The PDK used here is ASAP7 with modified .lib files: the timing, capacitance and power values were changed, while the .lef, .gds and wire RC files are unchanged. All results below are for the modified .lib, and differ from what the original PDK gives.

**src/rtl/key_debounce.sv**
```systemverilog
// key_debounce: debounced active-low push-button input.
//
// Synchronises a raw key pin to CLK_IN, rejects contact bounce shorter than
// DEBOUNCE_CYCLES, and produces a stable pressed level plus one-cycle press,
// release and long-press events. A wrapping 8-bit counter tallies presses.
//
// Parameters:
//   DEBOUNCE_CYCLES - consecutive changed samples needed to accept a new level (>= 2)
//   LONG_CYCLES     - hold duration, counted from the press event, for key_long
//                     (> DEBOUNCE_CYCLES)
//
// Ports:
//   CLK_IN      - clock
//   RST_N       - asynchronous active-low reset
//   KEY_N       - raw key pin, asynchronous, 0 = pressed
//   key_level   - debounced level, 1 = pressed
//   key_press   - one-cycle pulse on an accepted press
//   key_release - one-cycle pulse on an accepted release
//   key_long    - one-cycle pulse once per press when the hold reaches LONG_CYCLES
//   press_count - accepted presses, modulo 256
module key_debounce #(
    parameter int unsigned DEBOUNCE_CYCLES = 240_000,
    parameter int unsigned LONG_CYCLES     = 24_000_000
) (
    input  logic       CLK_IN,
    input  logic       RST_N,
    input  logic       KEY_N,
    output logic       key_level,
    output logic       key_press,
    output logic       key_release,
    output logic       key_long,
    output logic [7:0] press_count
);

    localparam int unsigned DebW  = $clog2(DEBOUNCE_CYCLES);
    localparam int unsigned HoldW = $clog2(LONG_CYCLES);

    localparam logic [DebW-1:0]  DebMax  = DebW'(DEBOUNCE_CYCLES - 1);
    localparam logic [HoldW-1:0] HoldMax = HoldW'(LONG_CYCLES - 1);

    typedef enum logic [1:0] {
        StIdle,
        StPressed,
        StLongHeld
    } state_e;

    logic             sync_meta_q;
    logic             sync_q;
    logic [DebW-1:0]  deb_cnt_q;
    logic [HoldW-1:0] hold_cnt_q;
    state_e           state_q;

    logic sample_pressed;
    logic differs;
    logic accept;
    logic accept_press;
    logic accept_release;

    // Two-flop synchroniser; resets to the released pin level.
    always_ff @(posedge CLK_IN or negedge RST_N) begin
        if (!RST_N) begin
            sync_meta_q <= 1'b1;
            sync_q      <= 1'b1;
        end else begin
            sync_meta_q <= KEY_N;
            sync_q      <= sync_meta_q;
        end
    end

    // The FSM reacts to the acceptance itself rather than to the registered
    // level, so key_press/key_release land on the same edge as the level change.
    always_comb begin
        sample_pressed = ~sync_q;
        differs        = (sample_pressed != key_level);
        accept         = differs && (deb_cnt_q == DebMax);
        accept_press   = accept && !key_level;
        accept_release = accept && key_level;
    end

    // Debounce: any sample matching the current level restarts the count.
    always_ff @(posedge CLK_IN or negedge RST_N) begin
        if (!RST_N) begin
            deb_cnt_q <= '0;
            key_level <= 1'b0;
        end else if (!differs) begin
            deb_cnt_q <= '0;
        end else if (accept) begin
            deb_cnt_q <= '0;
            key_level <= ~key_level;
        end else begin
            deb_cnt_q <= deb_cnt_q + DebW'(1);
        end
    end

    // Event FSM with registered pulse outputs.
    always_ff @(posedge CLK_IN or negedge RST_N) begin
        if (!RST_N) begin
            state_q     <= StIdle;
            hold_cnt_q  <= '0;
            press_count <= 8'd0;
            key_press   <= 1'b0;
            key_release <= 1'b0;
            key_long    <= 1'b0;
        end else begin
            key_press   <= 1'b0;
            key_release <= 1'b0;
            key_long    <= 1'b0;
            unique case (state_q)
                StIdle: begin
                    if (accept_press) begin
                        state_q     <= StPressed;
                        key_press   <= 1'b1;
                        press_count <= press_count + 8'd1;
                        hold_cnt_q  <= '0;
                    end
                end
                StPressed: begin
                    // Release takes priority over a long-press on the same edge.
                    if (accept_release) begin
                        state_q     <= StIdle;
                        key_release <= 1'b1;
                    end else if (hold_cnt_q == HoldMax) begin
                        state_q  <= StLongHeld;
                        key_long <= 1'b1;
                    end else begin
                        hold_cnt_q <= hold_cnt_q + HoldW'(1);
                    end
                end
                StLongHeld: begin
                    // Hold counter stays frozen here until the next press.
                    if (accept_release) begin
                        state_q     <= StIdle;
                        key_release <= 1'b1;
                    end
                end
                default: begin
                    state_q <= StIdle;
                end
            endcase
        end
    end

endmodule

```
**config.mk**
```make
export PLATFORM = asap7
export DESIGN_NAME = key_debounce
export DESIGN_NICKNAME = d
export VERILOG_FILES = /design/src/rtl/key_debounce.sv
export SDC_FILE = /design/constraint.sdc
export NUM_CORES = 1
export LEC_CHECK = 0
export ABC_AREA = 0
export BUFFER_PORTS_ARGS = -buffer_cell BUFx2_ASAP7_75t_R
export CAP_MARGIN = 20
export CORE_MARGIN = 3
export CORE_UTILIZATION = 35
export CORNER = TC
export CTS_CLUSTER_SIZE = 20
export DETAILED_ROUTE_END_ITERATION = 8
export PLACE_DENSITY = 0.56
export SLEW_MARGIN = 20
export SYNTH_ARGS = -nofsm -noshare
export SYNTH_HDL_FRONTEND = slang
export SYNTH_SLANG_ARGS = --single-unit
export TC_NLDM_LIB_FILES = /design/modified/asap7sc7p5t_AO_RVT_TT_nldm_211120.lib /design/modified/asap7sc7p5t_INVBUF_RVT_TT_nldm_220122.lib /design/modified/asap7sc7p5t_OA_RVT_TT_nldm_211120.lib /design/modified/asap7sc7p5t_SIMPLE_RVT_TT_nldm_211120.lib /design/modified/asap7sc7p5t_SEQ_RVT_TT_nldm_220123.lib
```
**constraint.sdc**
```tcl
# times in ps, capacitances in fF
create_clock -name CLK_IN -period 640 [get_ports CLK_IN]
set_input_delay 128 -clock CLK_IN [delete_from_list [all_inputs] [get_ports CLK_IN]]
set_output_delay 128 -clock CLK_IN [all_outputs]
set_load 1 [all_outputs]
```
**asap7_excerpts/config.mk**
```make
# From asap7/config.mk (excerpt)
# The design's config.mk overrides what is set with ?=.
export DONT_USE_CELLS          = *x1p*_ASAP7* *xp*_ASAP7*
export DONT_USE_CELLS          += SDF* ICG*
export MIN_ROUTING_LAYER       ?= M2
export MIN_CLK_ROUTING_LAYER   ?= M4
export MAX_ROUTING_LAYER       ?= M7
```
**asap7_excerpts/tech.lef**
```lef
# From asap7/lef/asap7_tech_1x_201209.lef (excerpt)
LAYER M1
  TYPE ROUTING ;
  DIRECTION VERTICAL ;
  PITCH 0.036 ;
  WIDTH 0.018 ;
END M1
LAYER M2
  TYPE ROUTING ;
  DIRECTION HORIZONTAL ;
  WIDTH 0.018 ;
  PITCH 0.045 0.036 ;
END M2
LAYER M3
  TYPE ROUTING ;
  DIRECTION VERTICAL ;
  PITCH 0.036 ;
  WIDTH 0.018 ;
END M3
LAYER M4
  TYPE ROUTING ;
  DIRECTION HORIZONTAL ;
  PITCH 0.048 ;
  WIDTH 0.024 ;
END M4
LAYER M5
  TYPE ROUTING ;
  DIRECTION VERTICAL ;
  PITCH 0.048 ;
  WIDTH 0.024 ;
END M5
LAYER M6
  TYPE ROUTING ;
  DIRECTION HORIZONTAL ;
  PITCH 0.064 ;
  WIDTH 0.032 ;
END M6
LAYER M7
  TYPE ROUTING ;
  DIRECTION VERTICAL ;
  PITCH 0.064 ;
  WIDTH 0.032 ;
  TYPE ROUTING ;
  DIRECTION VERTICAL ;
END M7
# From asap7/lef/asap7sc7p5t_28_R_1x_220121a.lef (excerpt)
SITE asap7sc7p5t
  CLASS CORE ;
  SIZE 0.054 BY 0.270 ;
END asap7sc7p5t
```
**asap7_excerpts/setRC.tcl**
```tcl
# From asap7/setRC.tcl (excerpt)
# Resistance in kohm and capacitance in fF, per um of wire. Final timing uses extracted values instead.
set_layer_rc -layer M2 -resistance 4.62311E-02 -capacitance 1.84542E-01
set_layer_rc -layer M3 -resistance 3.63251E-02 -capacitance 1.53955E-01
set_layer_rc -layer M4 -resistance 2.03083E-02 -capacitance 1.89434E-01
set_layer_rc -layer M5 -resistance 1.93005E-02 -capacitance 1.71593E-01
set_layer_rc -layer M6 -resistance 1.18619E-02 -capacitance 1.76146E-01
set_layer_rc -layer M7 -resistance 1.25311E-02 -capacitance 1.47030E-01
set_wire_rc -signal -resistance 3.23151E-02 -capacitance 1.73323E-01
set_wire_rc -clock -resistance 5.13971E-02 -capacitance 1.44549E-01
```
**asap7_excerpts/modified/cells.lib**
```liberty
/* modified .lib: these are not the original PDK's values */
/* Excerpt of the modified library that the flow read. It holds, for a selection of cell families,
   the type with the most total area after synthesis of run 1. Some cells of the worst setup path
   after synthesis of run 1 are included. Some of that path's arcs have their delay table, with only
   the index points near the path's slews and loads. Where several tables fit an arc's edges, the
   slowest sets its delay; tables that set no delay on this path are left out. Further tables are
   examples, with their first few index points only. All files have the units and conditions of the
   first. Everything else is left out. */
/* /design/modified/asap7sc7p5t_AO_RVT_TT_nldm_211120.lib (modified) */
library (asap7sc7p5t_AO_RVT_TT_nldm_211120) {
  delay_model : table_lookup;
  capacitive_load_unit (1,ff);
  leakage_power_unit : "1pW";
  time_unit : "1ps";
  voltage_unit : "1V";
  nom_voltage : 0.7;
  lu_table_template (delay_template_7x7_x1) {
    variable_1 : input_net_transition;
    variable_2 : total_output_net_capacitance;
  }
  cell (AO21x2_ASAP7_75t_R) {
    area : 0.10206;
    pin (Y) {
      direction : output;
      function : "(A1 * A2) + (B)";
      max_capacitance : 92.16;
      timing () {
        related_pin : "B";
        timing_sense : positive_unate;
        timing_type : combinational;
        when : "(!A1 * A2)";
        cell_fall (delay_template_7x7_x1) {
          index_1 ("5, 10");
          index_2 ("2.88, 5.76");
          values ( \
            "40.1068, 48.1053", \
            "41.8562, 49.8521" \
          );
        }
      }
    }
    pin (A1) {
      direction : input;
      capacitance : 0.517395;
    }
    pin (A2) {
      direction : input;
      capacitance : 0.531774;
    }
    pin (B) {
      direction : input;
      capacitance : 0.532375;
    }
  }
  cell (AOI22x1_ASAP7_75t_R) {
    area : 0.1458;
    leakage_power () {
      value : 63.4831;
    }
    pin (Y) {
      direction : output;
      function : "(!A1 * !B1) + (!A1 * !B2) + (!A2 * !B1) + (!A2 * !B2)";
      max_capacitance : 46.08;
    }
    pin (A1) {
      direction : input;
      capacitance : 0.996263;
    }
    pin (A2) {
      direction : input;
      capacitance : 1.12109;
    }
    pin (B1) {
      direction : input;
      capacitance : 0.909033;
    }
    pin (B2) {
      direction : input;
      capacitance : 1.04286;
    }
  }
}
/* /design/modified/asap7sc7p5t_INVBUF_RVT_TT_nldm_220122.lib (modified) */
library (asap7sc7p5t_INVBUF_RVT_TT_nldm_211120) {
  lu_table_template (delay_template_7x7_x1) {
    variable_1 : input_net_transition;
    variable_2 : total_output_net_capacitance;
  }
  cell (BUFx2_ASAP7_75t_R) {
    area : 0.0729;
    leakage_power () {
      value : 57.2989;
    }
    pin (Y) {
      direction : output;
      function : "A";
      max_capacitance : 92.16;
    }
    pin (A) {
      direction : input;
      capacitance : 0.406052;
    }
  }
  cell (BUFx6f_ASAP7_75t_R) {
    area : 0.1458;
    pin (Y) {
      direction : output;
      function : "A";
      max_capacitance : 184.32;
      timing () {
        related_pin : "A";
        timing_sense : positive_unate;
        timing_type : combinational;
        cell_fall (delay_template_7x7_x1) {
          index_1 ("5, 10, 20, 40, 80");
          index_2 ("2.88, 5.76");
          values ( \
            "20.7711, 23.7166", \
            "23.1684, 26.1164", \
            "27.8511, 30.7574", \
            "35.7285, 38.779", \
            "46.6078, 49.9284" \
          );
        }
      }
    }
    pin (A) {
      direction : input;
      capacitance : 0.914181;
    }
  }
  cell (INVx1_ASAP7_75t_R) {
    area : 0.04374;
    leakage_power () {
      value : 21.4867;
    }
    pin (Y) {
      direction : output;
      function : "!A";
      max_capacitance : 46.08;
      timing () {
        related_pin : "A";
        timing_sense : negative_unate;
        timing_type : combinational;
        cell_rise (delay_template_7x7_x1) {
          index_1 ("5, 10");
          index_2 ("0.72, 1.44");
          values ( \
            "9.80815, 13.9746", \
            "12.3531, 16.4946" \
          );
        }
      }
    }
    pin (A) {
      direction : input;
      capacitance : 0.402953;
    }
  }
}
/* /design/modified/asap7sc7p5t_OA_RVT_TT_nldm_211120.lib (modified) */
library (asap7sc7p5t_OA_RVT_TT_nldm_211120) {
  lu_table_template (delay_template_7x7_x1) {
    variable_1 : input_net_transition;
    variable_2 : total_output_net_capacitance;
  }
  cell (OA211x2_ASAP7_75t_R) {
    area : 0.11664;
    pin (Y) {
      direction : output;
      function : "(A1 * B * C) + (A2 * B * C)";
      max_capacitance : 92.16;
      timing () {
        related_pin : "B";
        timing_sense : positive_unate;
        timing_type : combinational;
        when : "(A1 * A2 * C)";
        cell_fall (delay_template_7x7_x1) {
          index_1 ("10, 20");
          index_2 ("1.44, 2.88, 5.76");
          values ( \
            "37.5721, 41.6957, 48.2137", \
            "40.9385, 45.0422, 51.6044" \
          );
        }
      }
    }
    pin (A1) {
      direction : input;
      capacitance : 0.31726;
    }
    pin (A2) {
      direction : input;
      capacitance : 0.33599;
    }
    pin (B) {
      direction : input;
      capacitance : 0.255978;
    }
    pin (C) {
      direction : input;
      capacitance : 0.262895;
    }
  }
  cell (OAI21x1_ASAP7_75t_R) {
    area : 0.11664;
    leakage_power () {
      value : 67.2408;
    }
    pin (Y) {
      direction : output;
      function : "(!A1 * !A2) + (!B)";
      max_capacitance : 46.08;
      timing () {
        related_pin : "A2";
        timing_sense : negative_unate;
        timing_type : combinational;
        cell_rise (delay_template_7x7_x1) {
          index_1 ("10, 20");
          index_2 ("0.72, 1.44, 2.88");
          values ( \
            "11.9247, 14.8256, 20.5869", \
            "14.4415, 17.5529, 23.3132" \
          );
        }
      }
    }
    pin (A1) {
      direction : input;
      capacitance : 0.72306;
    }
    pin (A2) {
      direction : input;
      capacitance : 0.619123;
    }
    pin (B) {
      direction : input;
      capacitance : 0.812949;
    }
  }
}
/* /design/modified/asap7sc7p5t_SIMPLE_RVT_TT_nldm_211120.lib (modified) */
library (asap7sc7p5t_SIMPLE_RVT_TT_nldm_211120) {
  lu_table_template (delay_template_7x7_x1) {
    variable_1 : input_net_transition;
    variable_2 : total_output_net_capacitance;
  }
  power_lut_template (power_template_7x7_x1) {
    variable_1 : input_transition_time;
    variable_2 : total_output_net_capacitance;
  }
  cell (AND3x1_ASAP7_75t_R) {
    area : 0.08748;
    leakage_power () {
      value : 71.5396;
    }
    pin (Y) {
      direction : output;
      function : "(A * B * C)";
      max_capacitance : 46.08;
    }
    pin (A) {
      direction : input;
      capacitance : 0.401033;
    }
    pin (B) {
      direction : input;
      capacitance : 0.37605;
    }
    pin (C) {
      direction : input;
      capacitance : 0.375557;
    }
  }
  cell (AND5x1_ASAP7_75t_R) {
    area : 0.11664;
    pin (Y) {
      direction : output;
      function : "(A * B * C * D * E)";
      max_capacitance : 368.64;
      timing () {
        related_pin : "E";
        timing_sense : positive_unate;
        timing_type : combinational;
        cell_fall (delay_template_7x7_x1) {
          index_1 ("10, 20, 40, 80");
          index_2 ("5.76, 11.52");
          values ( \
            "42.1991, 61.4991", \
            "46.0262, 65.3274", \
            "53.1367, 72.4455", \
            "64.6096, 83.9325" \
          );
        }
      }
    }
    pin (A) {
      direction : input;
      capacitance : 0.350509;
    }
    pin (B) {
      direction : input;
      capacitance : 0.31801;
    }
    pin (C) {
      direction : input;
      capacitance : 0.317379;
    }
    pin (D) {
      direction : input;
      capacitance : 0.318358;
    }
    pin (E) {
      direction : input;
      capacitance : 0.343416;
    }
  }
  cell (NAND2x1_ASAP7_75t_R) {
    area : 0.08748;
    leakage_power () {
      value : 48.3548;
    }
    pin (Y) {
      direction : output;
      function : "(!A) + (!B)";
      max_capacitance : 46.08;
      timing () {
        related_pin : "A";
        timing_sense : negative_unate;
        timing_type : combinational;
        cell_rise (delay_template_7x7_x1) {
          index_1 ("5, 10, 20");
          index_2 ("0.72, 1.44");
          values ( \
            "9.02808, 11.6069", \
            "10.5205, 13.184", \
            "13.7031, 16.3164" \
          );
        }
      }
      internal_power () {
        related_pin : "B";
        rise_power (power_template_7x7_x1) {
          index_1 ("5, 10, 20");
          index_2 ("0.72, 1.44");
          values ( \
            "0.190017, 0.197576", \
            "0.182542, 0.188464", \
            "0.175147, 0.179653" \
          );
        }
      }
    }
    pin (A) {
      direction : input;
      capacitance : 0.712932;
    }
    pin (B) {
      direction : input;
      capacitance : 0.713038;
    }
  }
  cell (NOR2x1_ASAP7_75t_R) {
    area : 0.08748;
    leakage_power () {
      value : 31.1839;
    }
    pin (Y) {
      direction : output;
      function : "(!A * !B)";
      max_capacitance : 46.08;
      timing () {
        related_pin : "A";
        timing_sense : negative_unate;
        timing_type : combinational;
        cell_rise (delay_template_7x7_x1) {
          index_1 ("5, 10, 20");
          index_2 ("0.72, 1.44, 2.88");
          values ( \
            "8.16661, 10.6354, 15.4988", \
            "9.48967, 11.9779, 16.8667", \
            "11.5903, 14.3591, 19.2741" \
          );
        }
      }
    }
    pin (A) {
      direction : input;
      capacitance : 0.951292;
    }
    pin (B) {
      direction : input;
      capacitance : 0.966321;
    }
  }
  cell (OR3x1_ASAP7_75t_R) {
    area : 0.08748;
    leakage_power () {
      value : 55.3204;
    }
    pin (Y) {
      direction : output;
      function : "(A) + (B) + (C)";
      max_capacitance : 46.08;
      timing () {
        related_pin : "A";
        timing_sense : positive_unate;
        timing_type : combinational;
        cell_rise (delay_template_7x7_x1) {
          index_1 ("5, 10");
          index_2 ("0.72, 1.44, 2.88");
          values ( \
            "11.7081, 14.4012, 19.519", \
            "13.1828, 15.8707, 20.9966" \
          );
        }
      }
      internal_power () {
        related_pin : "C";
        rise_power (power_template_7x7_x1) {
          index_1 ("5, 10, 20");
          index_2 ("0.72, 1.44");
          values ( \
            "0.142, 0.147941", \
            "0.136764, 0.142595", \
            "0.131315, 0.135874" \
          );
        }
      }
    }
    pin (A) {
      direction : input;
      capacitance : 0.585594;
    }
    pin (B) {
      direction : input;
      capacitance : 0.547531;
    }
    pin (C) {
      direction : input;
      capacitance : 0.547815;
    }
  }
  cell (TIEHIx1_ASAP7_75t_R) {
    area : 0.04374;
    leakage_power () {
      value : 0.68393;
    }
    pin (H) {
      direction : output;
      function : "1";
    }
  }
  cell (XNOR2x1_ASAP7_75t_R) {
    area : 0.17496;
    pin (Y) {
      direction : output;
      function : "(A * B) + (!A * !B)";
      max_capacitance : 46.08;
      timing () {
        related_pin : "B";
        timing_sense : positive_unate;
        timing_type : combinational;
        when : "A";
        cell_fall (delay_template_7x7_x1) {
          index_1 ("40, 80");
          index_2 ("0.72, 1.44, 2.88");
          values ( \
            "38.7543, 42.1125, 48.2844", \
            "49.6555, 53.1303, 59.3439" \
          );
        }
      }
    }
    pin (A) {
      direction : input;
      capacitance : 1.15487;
    }
    pin (B) {
      direction : input;
      capacitance : 1.15243;
    }
  }
  cell (XNOR2x2_ASAP7_75t_R) {
    area : 0.16038;
    leakage_power () {
      value : 101.711;
    }
    pin (Y) {
      direction : output;
      function : "(A * B) + (!A * !B)";
      max_capacitance : 92.16;
    }
    pin (A) {
      direction : input;
      capacitance : 0.739218;
    }
    pin (B) {
      direction : input;
      capacitance : 0.714664;
    }
  }
}
/* /design/modified/asap7sc7p5t_SEQ_RVT_TT_nldm_220123.lib (modified) */
library (asap7sc7p5t_SEQ_RVT_TT_nldm_220123) {
  lu_table_template (delay_template_7x7) {
    variable_1 : input_net_transition;
    variable_2 : total_output_net_capacitance;
  }
  power_lut_template (passive_power_template_7x1) {
    variable_1 : input_transition_time;
  }
  cell (DFFASRHQNx1_ASAP7_75t_R) {
    area : 0.37908;
    leakage_power () {
      value : 135.621;
    }
    pin (QN) {
      direction : output;
      function : "IQN";
      max_capacitance : 46.08;
      timing () {
        related_pin : "CLK";
        timing_sense : non_unate;
        timing_type : rising_edge;
        cell_fall (delay_template_7x7) {
          index_1 ("5, 10");
          index_2 ("1.44, 2.88, 5.76, 11.52");
          values ( \
            "87.1995, 100.824, 120.968, 153.39", \
            "89.7869, 103.418, 123.562, 155.991" \
          );
        }
      }
    }
    pin (CLK) {
      direction : input;
      capacitance : 0.384206;
      internal_power () {
        when : "(!D * !RESETN * !SETN * !QN)";
        rise_power (passive_power_template_7x1) {
          index_1 ("5, 10, 20");
          values ( \
            "0.229632, 0.227133, 0.222936" \
          );
        }
      }
    }
    pin (D) {
      direction : input;
      capacitance : 0.466194;
    }
    pin (RESETN) {
      direction : input;
      capacitance : 0.614026;
    }
    pin (SETN) {
      direction : input;
      capacitance : 0.895944;
    }
    ff (IQN,IQNN) {
      clear : "!SETN";
      clocked_on : "CLK";
      next_state : "!D";
      preset : "!RESETN";
    }
  }
}
```
(results with the modified .lib)
After elaboration in Yosys (flattened, before gate mapping)

Cells that the tools add are included.

$add $sub $neg: 3
Equality and inequality tests: 10
Mux-type cells: 18
Bitwise gates (word level): 2
Reductions and logical operators: 11

Operator list:

| operator                | count |
|---|---|
| $mux W25                | 3 |
| $pmux W25 S2            | 1 |
| $mux W18                | 2 |
| $add A25 B1 Y25 const B | 1 |
| $eq A25 B25 Y1 const B  | 1 |
| $add A18 B1 Y18 const B | 1 |
| $eq A18 B18 Y1 const B  | 1 |
| $add A8 B1 Y8 const B   | 1 |
| $mux W2                 | 4 |
| $ne A2 B2 Y1 const B    | 4 |
| $mux W1                 | 7 |
| $pmux W2 S3             | 1 |
| $reduce_and A2 Y1       | 2 |
| $reduce_and A4 Y1       | 1 |
| $logic_and A1 B1 Y1     | 3 |
| $ne A3 B3 Y1 const B    | 1 |
| $reduce_and A3 Y1       | 1 |
| $eq A2 B1 Y1 const B    | 1 |
| $eq A2 B2 Y1 const B    | 1 |
| $logic_not A2 Y1        | 1 |
| $not A1 Y1              | 2 |
| $reduce_bool A2 Y1      | 1 |
| $reduce_or A2 Y1        | 1 |
| $logic_not A1 Y1        | 1 |
| $ne A1 B1 Y1            | 1 |

Bits in registers: 59
Input bits: 3

Depth between registers and ports, before layout

Gate-level depths: netlist of run 1.

Depth after elaboration: 6
Mapped depth: 8
Gate-level depth less buffers: 7

Least setup slack after synthesis of run 1

OpenSTA, ideal clock, no wires.

Kind: register -> register
Start: reg key_level
End: reg hold_cnt_q[12]
Library setup time: 40.9 ps
Arrival time: 348.0 ps
Data required time: 599.1 ps
Path slack: 251.1 ps
Stages on the path, launching flop included: 9
Path buffers: 2
Clock period less this slack: 388.9 ps
Cell sequence: DFFASRHQNx1 XNOR2x1 AND5x1 AND4x1 BUFx6f AO21x2 BUFx6f OA211x2 OAI21x1

Word-level cells in the longest chain between the ends: 5

RTL lines:

| what                                          | line   | source |
|---|---|---|
| start: declaration                            | 28     | `output logic key_level,` |
| start signal: assignment                      | 89     | `key_level <= ~key_level;` |
| $ne A1 B1 Y1                                  | 74     | `differs = (sample_pressed != key_level);` |
| $logic_and A1 B1 Y1                           | 75     | `accept = differs && (deb_cnt_q == DebMax);` |
| $logic_and A1 B1 Y1, on equally long branches | 77, 76 |  |
| $ne A2 B2 Y1 (no source line)                 | -      |  |
| $reduce_and A4 Y1 (no source line) *          | -      |  |
| end signal: assignment                        | 126    | `hold_cnt_q <= hold_cnt_q + HoldW'(1);` |
| end: declaration                              | 50     | `logic [HoldW-1:0] hold_cnt_q;` |

Every way passes the cells marked *; elsewhere a longest branch is shown, timed or not.
A chain may end at the register's enable or synchronous reset.

Worst setup path in the final report of run 1

Start: reg key_level
End: reg hold_cnt_q[15]

Same word-level chain as after synthesis.

Cells and area after synthesis of run 1, for the excerpt's cell types

Instances and area:

| cell             | count | total area (sq um) |
|---|---|---|
| DFFASRHQNx1      | 59    | 22.366 |
| OR3x1            | 35    | 3.062 |
| NAND2x1          | 26    | 2.274 |
| OAI21x1          | 16    | 1.866 |
| AND3x1           | 19    | 1.662 |
| INVx1            | 35    | 1.531 |
| BUFx2            | 20    | 1.458 |
| AOI22x1          | 8     | 1.166 |
| XNOR2x2          | 7     | 1.123 |
| BUFx6f           | 4     | 0.583 |
| XNOR2x1          | 3     | 0.525 |
| OA211x2          | 4     | 0.467 |
| NOR2x1           | 4     | 0.350 |
| AND5x1           | 2     | 0.233 |
| AO21x2           | 1     | 0.102 |
| TIEHIx1          | 1     | 0.044 |
| other types (17) | 83    | 8.967 |
| all cells        | 327   | 47.779 |

Worst setup path after synthesis of run 1, arc by arc

OpenSTA, ideal clock, no wires.

Kind: register -> register
Clock arrival at the launching flip-flop: 0.0 ps

Arcs:

| cell        | pins      | edge in and out | input transition (ps) | fanout | load capacitance (fF) | arc delay (ps) |
|---|---|---|---|---|---|---|
| DFFASRHQNx1 | CLK -> QN | rise -> fall    | 0.0                   | 5      | 3.24                  | 100.8 |
| XNOR2x1     | B -> Y    | fall -> fall    | 60.7                  | 4      | 1.46                  | 47.9 |
| AND5x1      | E -> Y    | fall -> fall    | 31.0                  | 3      | 1.29                  | 35.0 |
| AND4x1      | C -> Y    | fall -> fall    | 13.5                  | 1      | 0.91                  | 19.7 |
| BUFx6f      | A -> Y    | fall -> fall    | 10.0                  | 3      | 1.53                  | 21.8 |
| AO21x2      | B -> Y    | fall -> fall    | 8.4                   | 4      | 3.02                  | 41.7 |
| BUFx6f      | A -> Y    | fall -> fall    | 23.1                  | 10     | 3.84                  | 30.0 |
| OA211x2     | B -> Y    | fall -> fall    | 12.3                  | 2      | 1.57                  | 38.7 |
| OAI21x1     | A2 -> Y   | fall -> rise    | 16.4                  | 1      | 0.47                  | 12.5 |

Arrival time: 348.0 ps
Data required time: 599.1 ps
Path slack: 251.1 ps

(results with the modified .lib)
==> out/metrics.yaml, run 1 <==
cts_sinks: 59
rsz0062_at_grt: "false"
finalHoldViolations: 0
grt-busiest-layer: "M2"
clk_pin_slew_worst_paths_ps: 26
grt_max_degree: 35
cp_slowest_cell: "DFFASRHQNx1"
cp_num_buf_inv: 0
gp_routability_congestion: 0.520
synth-seq-cells: 59
finalPower_w: 0.000141
wl_m4_um: 78
grt_pass1_wl_um: 1440
final-max-slew-violation-count: 0
placed_area_um2: 51.6
fin_cells: 473
drt-m2-wl_um: 347
synth-simple-area-share_pct: 29.0
path_class: "reg -> reg"
cts_root_buffer: "BUFx4"
cts_buffers: 9
synth_area_per_cell_um2: 0.146
die_w_um: 17.7
drt_iter0_drc: 104
hold_class: "in -> reg"
grtUsageTotal_pct: 3.50
cpPeakStageDelay_ps: 116
filler_cell_count: 636
final_cell_area_um2: 53.1
start_util_pct: 36.3
leakagePower_nw: 18.2
period_share_pct: 69.3
synth.top_cell.area_share_pct: 46.8
yosys.cell_types.count: 33
p_per_area_nw_per_um2: 2660
htreeDepth: 3
yosys_warnings: 1
cts_max_path_buffers: 2
io_pins: 15
port_buffers: 14
utilization_pct: 40.3
path_max_fanout: 16
dr.pass1.iters: 2
grt_use_m2_pct: 7.59
die_y_um: 17.7
gr-usage-m4_pct: 1.85
grt-ovfl-total: 0
final_antenna_net_count: 0
ys_top_cells_by_area: "DFFASRHQNx1 (47%), OR3x1 (6.4%), NAND2x1 (4.8%)"
worstSetupEndpointType: "register"
placed_cells: 457
grtUsagem3_pct: 6.57
synth-seq-area-share_pct: 46.8
route.detailed.drc: 0
area_delta_synth_final_pct: 11.2
synth_comb_area_leader: "simple AND/OR/NAND/NOR gates"
cts_tree: "built"
dr_wl_m3_um: 432
status: "finished, final reports clean"
setup_viol: 0
via_per_inst: 6.52
hold_buffers: 0
cp_data_required_time_ps: 693
grt_pass1_vias: 2888
synth_top_area_cell: "DFFASRHQNx1"
final_layout_size_suffix_gt1_share_pct: 19.0
synth_xor_area_share_pct: 4.79
cp_data_arrival_time_ps: 496
syn_inst: 327
final_cell_mix: "DFFASRHQNx1 (59), TIEHIx1 (59), INVx1 (36)"
wl_per_cell_um: 1.85
maxCapViolations: 0
synth_compound_area_share_pct: 11.1
core_um2: 132
critPathTopFamily: "simple AND/OR/NAND/NOR gates"
tightest_slew_ps: 139
hpwl_um: 603
synthesis.area_um2: 47.8
path_common_cell: "OR3x1"
vias: 3082
start_kind: "register"
max_freq_ghz: 2.25
final.setup_skew_ps: 4.85
crit_chain: "XNOR2x1, AND5x1, AND5x2, OR3x1, OR3x1, AOI22x1"
fin_tns_setup_ps: 0
die_area_um2: 313
finish.net_count: 387
synth-adder-area-share_pct: 0
antennaDiodeCount: 0
cts_setup_buffers: 0
slew_headroom_pct: 56.6
irDropWorstVdd_mv: 0.907
clock_latency_ps: 81
post_cts_resized: 0
layout_min_cycle_time_ps: 444
rows: 42
wirelength_um: 877
-- per-layer routing --
| metal | part of all wire (%) | vias to the layer above |
|---|---|---|
| M2 | 40 | 1769 |
| M3 | 49 | 117 |
| M7 | 0 | - |
| M5 | 1.9 | 0 |
| M1 | - | 1176 |
| M6 | 0 | 0 |
| M4 | 8.9 | 20 |
-- through the flow --
| step | hold slack, ps | worst slack, ps |
|---|---|---|
| 5_1_grt | 32.6 | 178 |
| 2_1_floorplan | 69.5 | 251 |
| 4_1_cts | 36.0 | 195 |
| 6_report | 40.3 | 196 |
| 3_3_place_gp | 70.4 | 208 |
| 3_5_place_dp | 71.5 | 201 |
-- layout make-up --
class / instances / area, um^2 / area share [%]
clock buffer: 9 / 0.919 / 1.73
clock inverter: 7 / 0.627 / 1.18
inverter: 36 / 1.62 / 3.05
multi-input combinational: 204 / 21.4 / 40.4
sequential: 59 / 22.4 / 42.1
tap: 84 / 2.45 / 4.61
tie: 59 / 2.58 / 4.86
timing repair buffer: 15 / 1.11 / 2.09
-- logic make-up after synthesis --
group                  count (synthesis)
AND/OR/NAND/NOR                      145
buffers and inverters                 63
flip-flops                            59
AO/OA/AOI/OAI                         45
XOR/XNOR                              14
other                                  1
-- sequential cells by signal, indices dropped and copies added, names as in the netlist --
signal and flops:
deb_cnt_q 18, hold_cnt_q 25, key_level 1, key_long 1, key_press 1, key_release 1, press_count 8, state_q 2
sync_meta_q 1, sync_q 1
-- Yosys cell counts --
cell and count:
BUFx3 3, OR2x2 11, TIEHIx1 1, XOR2x2 4, AO32x1 1, XNOR2x2 7, OAI21x1 16, BUFx6f 4
INVx1 35, AOI211x1 1, DFFASRHQNx1 59, OR5x1 12, OA211x2 4, XNOR2x1 3, NAND2x2 1, NOR2x1 4
INVx4 1, OR3x2 1, AOI21x1 5, AO21x1 5, AND5x1 2, AND4x1 2, AOI22x1 8, OA21x2 4
NAND2x1 26, OR4x1 20, AO21x2 1, AND5x2 1, AND2x2 9, AND3x1 19, OR3x1 35, BUFx2 20
NOR3x1 2
-- worst paths after layout --
path / startpoint / endpoint / slack (ps) / cells after the start
max: key_level$_DFFE_PN0P_ / hold_cnt_q[15]$_DFFE_PN0P_ / 196 / 6
min: KEY_N / sync_meta_q$_DFF_PN1_ / 40 / 1
max reg2reg: key_level$_DFFE_PN0P_ / hold_cnt_q[15]$_DFFE_PN0P_ / 196 / 6
min reg2reg: sync_meta_q$_DFF_PN1_ / sync_q$_DFF_PN1_ / 67 / 1
max in group asynchronous: RST_N / deb_cnt_q[15]$_DFF_PN0_ / 454 / 2
min in group asynchronous: RST_N / hold_cnt_q[12]$_DFFE_PN0P_ / 48 / 1
-- power by group --
part             total, W  internal [W]  switching (W)
combinational  0.00000638    0.00000173     0.00000464
sequential      0.0000526     0.0000520    0.000000607
clock           0.0000824     0.0000439      0.0000385
total            0.000141     0.0000976      0.0000438
No activity file was read; power rests on OpenSTA's default activity.
==> run 2, diff against run 1 <==
==> constraint.sdc (replaced) <==
# times in ps, capacitances in fF
create_clock -name CLK_IN -period 420 [get_ports CLK_IN]
set_input_delay 84 -clock CLK_IN [delete_from_list [all_inputs] [get_ports CLK_IN]]
set_output_delay 84 -clock CLK_IN [all_outputs]
set_load 1 [all_outputs]
(results with the modified .lib)
==> out/metrics.yaml, run 2 (synthesized netlist as in run 1, its figures left out) <==
vias: 3212
rows: 42
grt-ovfl-total: 0
cp_data_required_time_ps: 477
final_cell_area_um2: 55.2
io_pins: 15
antennaDiodeCount: 0
p_per_area_nw_per_um2: 4010
maxCapViolations: 0
die_area_um2: 313
leakagePower_nw: 20.1
die_w_um: 17.7
tightest_slew_ps: 200
grt_pass1_wl_um: 1490
via_per_inst: 6.48
rsz0062_at_grt: "false"
grt_max_degree: 38
largest_reg_flops: 25
path_class: "reg -> reg"
cp_data_arrival_time_ps: 449
cts_max_path_buffers: 2
path_max_fanout: 5
wl_per_cell_um: 1.83
layout_min_cycle_time_ps: 392
grtUsageTotal_pct: 3.61
p_comb_share_pct: 5.3
setup_viol: 0
post_cts_resized: 0
wirelength_um: 906
top_regs: "hold_cnt_q x25, deb_cnt_q x18, press_count x8"
final_cell_mix: "DFFASRHQNx1 (59), TIEHIx1 (59), INVx1 (36)"
port_buffers: 14
wl_m4_um: 71
cts_root_buffer: "BUFx4"
core_um2: 132
clock_power_share_pct: 58.6
start_kind: "register"
fin_tns_setup_ps: 0
final-max-slew-violation-count: 0
registers.top_by_ff_count: "hold_cnt_q"
final_antenna_net_count: 0
status: "finished, final reports clean"
clock_latency_ps: 81
gp_routability_congestion: 0.518
dr_wl_m3_um: 431
htreeDepth: 3
cts_sinks: 59
power_switching_w: 0.0000632
timing.rr.start: "key_level$_DFFE_PN0P_"
worstSetupEndpointType: "register"
irDropWorstVdd_mv: 1.11
drt_iter0_drc: 83
drt-m2-wl_um: 382
route.detailed.drc: 0
hold_class: "in -> async"
cts_tree: "built"
die_y_um: 17.7
hpwl_um: 642
swShare_pct: 28.5
dr.pass1.iters: 3
finalHoldViolations: 0
cts_setup_buffers: 0
cts_buffers: 9
area_delta_synth_final_pct: 15.5
grt_pass1_vias: 2979
max_freq_ghz: 2.55
finish.net_count: 410
startpoint: "key_level$_DFFE_PN0P_"
start_util_pct: 36.3
power.internal_w: 0.000158
period_share_pct: 93.4
final_layout_size_suffix_gt1_share_pct: 23.5
final.setup_skew_ps: 4.85
power_frac_seq_pct: 36.0
slew_headroom_pct: 37.6
clk_pin_slew_worst_paths_ps: 27
placed_area_um2: 53.6
run 2: timing repair:
action / 4_1_cts / 5_1_grt
setup endpoints to repair: 0 / 0
hold buffers: 1 / 0
hold endpoints to repair: 1 / 0
run 2: final cells by class:
type / instances / area [um^2]
Clock buffer: 11 / 1.15
Tie cell: 59 / 2.58
Fill cell: 663 / 76.5
Clock inverter: 5 / 0.394
Sequential cell: 59 / 22.4
Timing Repair Buffer: 38 / 3.16
Tap cell: 84 / 2.45
Inverter: 36 / 1.62
Multi-Input combinational cell: 204 / 21.4
run 2: final timing paths:
check	end	slack, ps	depth (start not counted)
worst max-delay path	press_count[5]$_DFFE_PN0P_	28	6
worst min-delay path	hold_cnt_q[11]$_DFFE_PN0P_	15	1
worst max register to register	press_count[5]$_DFFE_PN0P_	28	6
worst min register to register	sync_q$_DFF_PN1_	70	1
max in group asynchronous	deb_cnt_q[0]$_DFF_PN0_	273	2
min in group CLK_IN	sync_meta_q$_DFF_PN1_	20	2
run 2: per-stage QoR:
| stage | std cells | total power (W) | hold slack [ps] | utilization, % | setup WS (ps) |
|---|---|---|---|---|---|
| floorplan | 385 | 0.0000889 | 44.0 | - | 31.1 |
| global route | 496 | 0.000233 | 13.1 | 41.9 | 12.4 |
| finish | 496 | 0.000221 | 15.1 | 41.9 | 27.6 |
| global placement | 479 | 0.0000940 | 70.0 | 40.7 | 33.5 |
| detailed placement | 479 | 0.0000941 | 70.9 | 40.7 | 27.4 |
| CTS | 496 | 0.000224 | 15.8 | 41.9 | 27.2 |
run 2: power groups by stage:
stage	logic (W)	registers (W)	clock network [W]
3_3_place_gp	0.0000115	0.0000824	0
2_1_floorplan	0.00000623	0.0000827	0
4_1_cts	0.0000119	0.0000798	0.000133
5_1_grt	0.0000130	0.0000798	0.000140
6_report	0.0000118	0.0000798	0.000130
3_5_place_dp	0.0000116	0.0000825	0
run 2: metal layers:
layer / global-route usage [%] / up-vias / share of wire, %
M1: - / 1225 / -
M2: 8.34 / 1836 / 42
M3: 6.59 / 131 / 48
M4: 1.56 / 20 / 7.8
M5: 1.13 / 0 / 2.3
M6: 0 / 0 / 0
M7: 0 / - / 0
run 2: critical path: stages, from the launching register on:
cell	delay (ps)
DFFASRHQNx1	116
XOR2x2	52
OR4x1	39
OR4x1	43
OR4x1	47
OR3x1	31
XNOR2x2	40
==> run 3, diff against run 2 <==
--- a/config.mk
+++ b/config.mk
@@ -9,11 +9,11 @@
 export BUFFER_PORTS_ARGS = -buffer_cell BUFx2_ASAP7_75t_R
 export CAP_MARGIN = 20
 export CORE_MARGIN = 3
-export CORE_UTILIZATION = 35
+export CORE_UTILIZATION = 25
 export CORNER = TC
 export CTS_CLUSTER_SIZE = 20
 export DETAILED_ROUTE_END_ITERATION = 8
-export PLACE_DENSITY = 0.56
+export PLACE_DENSITY = 0.45
 export SLEW_MARGIN = 20
 export SYNTH_ARGS = -nofsm -noshare
 export SYNTH_HDL_FRONTEND = slang
(results with the modified .lib)
==> out/metrics.yaml, run 3 (synthesized netlist as in run 1, its figures left out) <==
clock_latency_ps: 80
finalHoldViolations: 0
maxCapViolations: 0
cts_tree: "built"
dr.pass1.iters: 4
die_y_um: 19.8
period_share_pct: 93.5
top_regs: "hold_cnt_q x25, deb_cnt_q x18, press_count x8"
fin_hold_ws_ps: 21.6
cp_data_arrival_time_ps: 448
fin_tns_setup_ps: 0
rsz0062_at_grt: "false"
start_kind: "register"
grt_pass1_wl_um: 1550
layout_min_cycle_time_ps: 393
finish.net_count: 412
clk_pin_slew_worst_paths_ps: 25
final-max-slew-violation-count: 0
timing.rr.start: "key_level$_DFFE_PN0P_"
final_layout_size_suffix_gt1_share_pct: 23.4
final_antenna_net_count: 0
cts_setup_buffers: 0
grtUsageTotal_pct: 3.11
max_freq_ghz: 2.55
slew_headroom_pct: 36.7
grt_pass1_vias: 3011
wl_per_cell_um: 1.89
route.detailed.drc: 0
cts_max_path_buffers: 2
startpoint: "key_level$_DFFE_PN0P_"
htreeDepth: 3
wirelength_um: 972
cts_root_buffer: "BUFx4"
area_delta_synth_final_pct: 16.6
post_cts_resized: 0
hpwl_um: 693
path_max_fanout: 15
registers.top_by_ff_count: "hold_cnt_q"
gp_routability_congestion: 0.532
status: "finished, final reports clean"
tightest_slew_ps: 203
p_per_area_nw_per_um2: 3890
placed_area_um2: 54.2
cts_buffers: 9
setup_ws_ps: 27.4
final_cell_mix: "DFFASRHQNx1 (59), TIEHIx1 (59), INVx1 (38)"
cts_sinks: 59
largest_reg_flops: 25
drt_iter0_drc: 51
grt_max_degree: 40
core_um2: 186
io_pins: 15
finalPower_w: 0.000216
port_buffers: 14
hold_buffers: 1
die_area_um2: 393
drt-m2-wl_um: 403
path_class: "reg -> reg"
hold_class: "in -> async"
worstSetupEndpointType: "register"
start_util_pct: 25.7
final_cell_area_um2: 55.7
leakagePower_nw: 20.2
antennaDiodeCount: 0
die_w_um: 19.8
via_per_inst: 6.34
vias: 3260
grt-ovfl-total: 0
setup_viol: 0
cp_data_required_time_ps: 476
irDropWorstVdd_mv: 1.35
rows: 50
final.setup_skew_ps: 4.65
dr_wl_m3_um: 482
dp_slack_ps: 26.4
wl_m4_um: 65
## run 3: changes by cell type in the layout (fill, tap and decap cells not counted), sizes merged
cell	change
BUF	+2
## run 3: worst paths after layout
| check | slack, ps | endpoint | cells after the start |
|---|---|---|---|
| worst max-delay path | 27 | hold_cnt_q[1]$_DFFE_PN0P_ | 7 |
| worst min-delay path | 22 | hold_cnt_q[23]$_DFFE_PN0P_ | 1 |
| worst max register to register | 27 | hold_cnt_q[1]$_DFFE_PN0P_ | 7 |
| worst min register to register | 70 | sync_q$_DFF_PN1_ | 1 |
| max in group asynchronous | 274 | sync_meta_q$_DFF_PN1_ | 1 |
| min in group CLK_IN | 24 | sync_meta_q$_DFF_PN1_ | 2 |
## run 3: final cells by class
class                           count  area [um^2]
Timing Repair Buffer               40         3.34
Tie cell                           59         2.58
Clock buffer                       11         1.15
Inverter                           36         1.62
Multi-Input combinational cell    204         21.4
Sequential cell                    59         22.4
Tap cell                          100         2.92
Clock inverter                      5        0.277
Fill cell                         891          130
## run 3: power by group
part	leakage [nW]	total [W]	switching [W]	internal, W
combinational	15.6	0.0000119	0.00000770	0.00000417
sequential	3.94	0.0000798	0.000000527	0.0000793
clock	0.663	0.000125	0.0000521	0.0000727
total	20.2	0.000216	0.0000603	0.000156
## run 3: per-stage QoR
| step | std cells | utilization, % |
|---|---|---|
| after global routing | 514 | 30.0 |
| final | 514 | 30.0 |
| after global placement | 497 | 29.2 |
| after floorplan | 385 | - |
| after detailed placement | 497 | 29.2 |
| after CTS | 514 | 30.0 |
## run 3: metal layers
layer / global-route usage, % / vias to the layer above / part of all wire [%]
M7: 0 / - / 0
M3: 6.02 / 133 / 50
M6: 0 / 0 / 0
M1: - / 1228 / -
M4: 1.24 / 22 / 6.7
M5: 0.969 / 0 / 2.1
M2: 6.93 / 1877 / 41
## run 3: worst max-delay path: stages, from the launching register on
cell	delay (ps)
DFFASRHQNx1	113
XNOR2x1	44
AND5x1	49
AND5x2	44
BUFx3	45
AOI21x1	22
AO21x1	35
NAND2x1	12
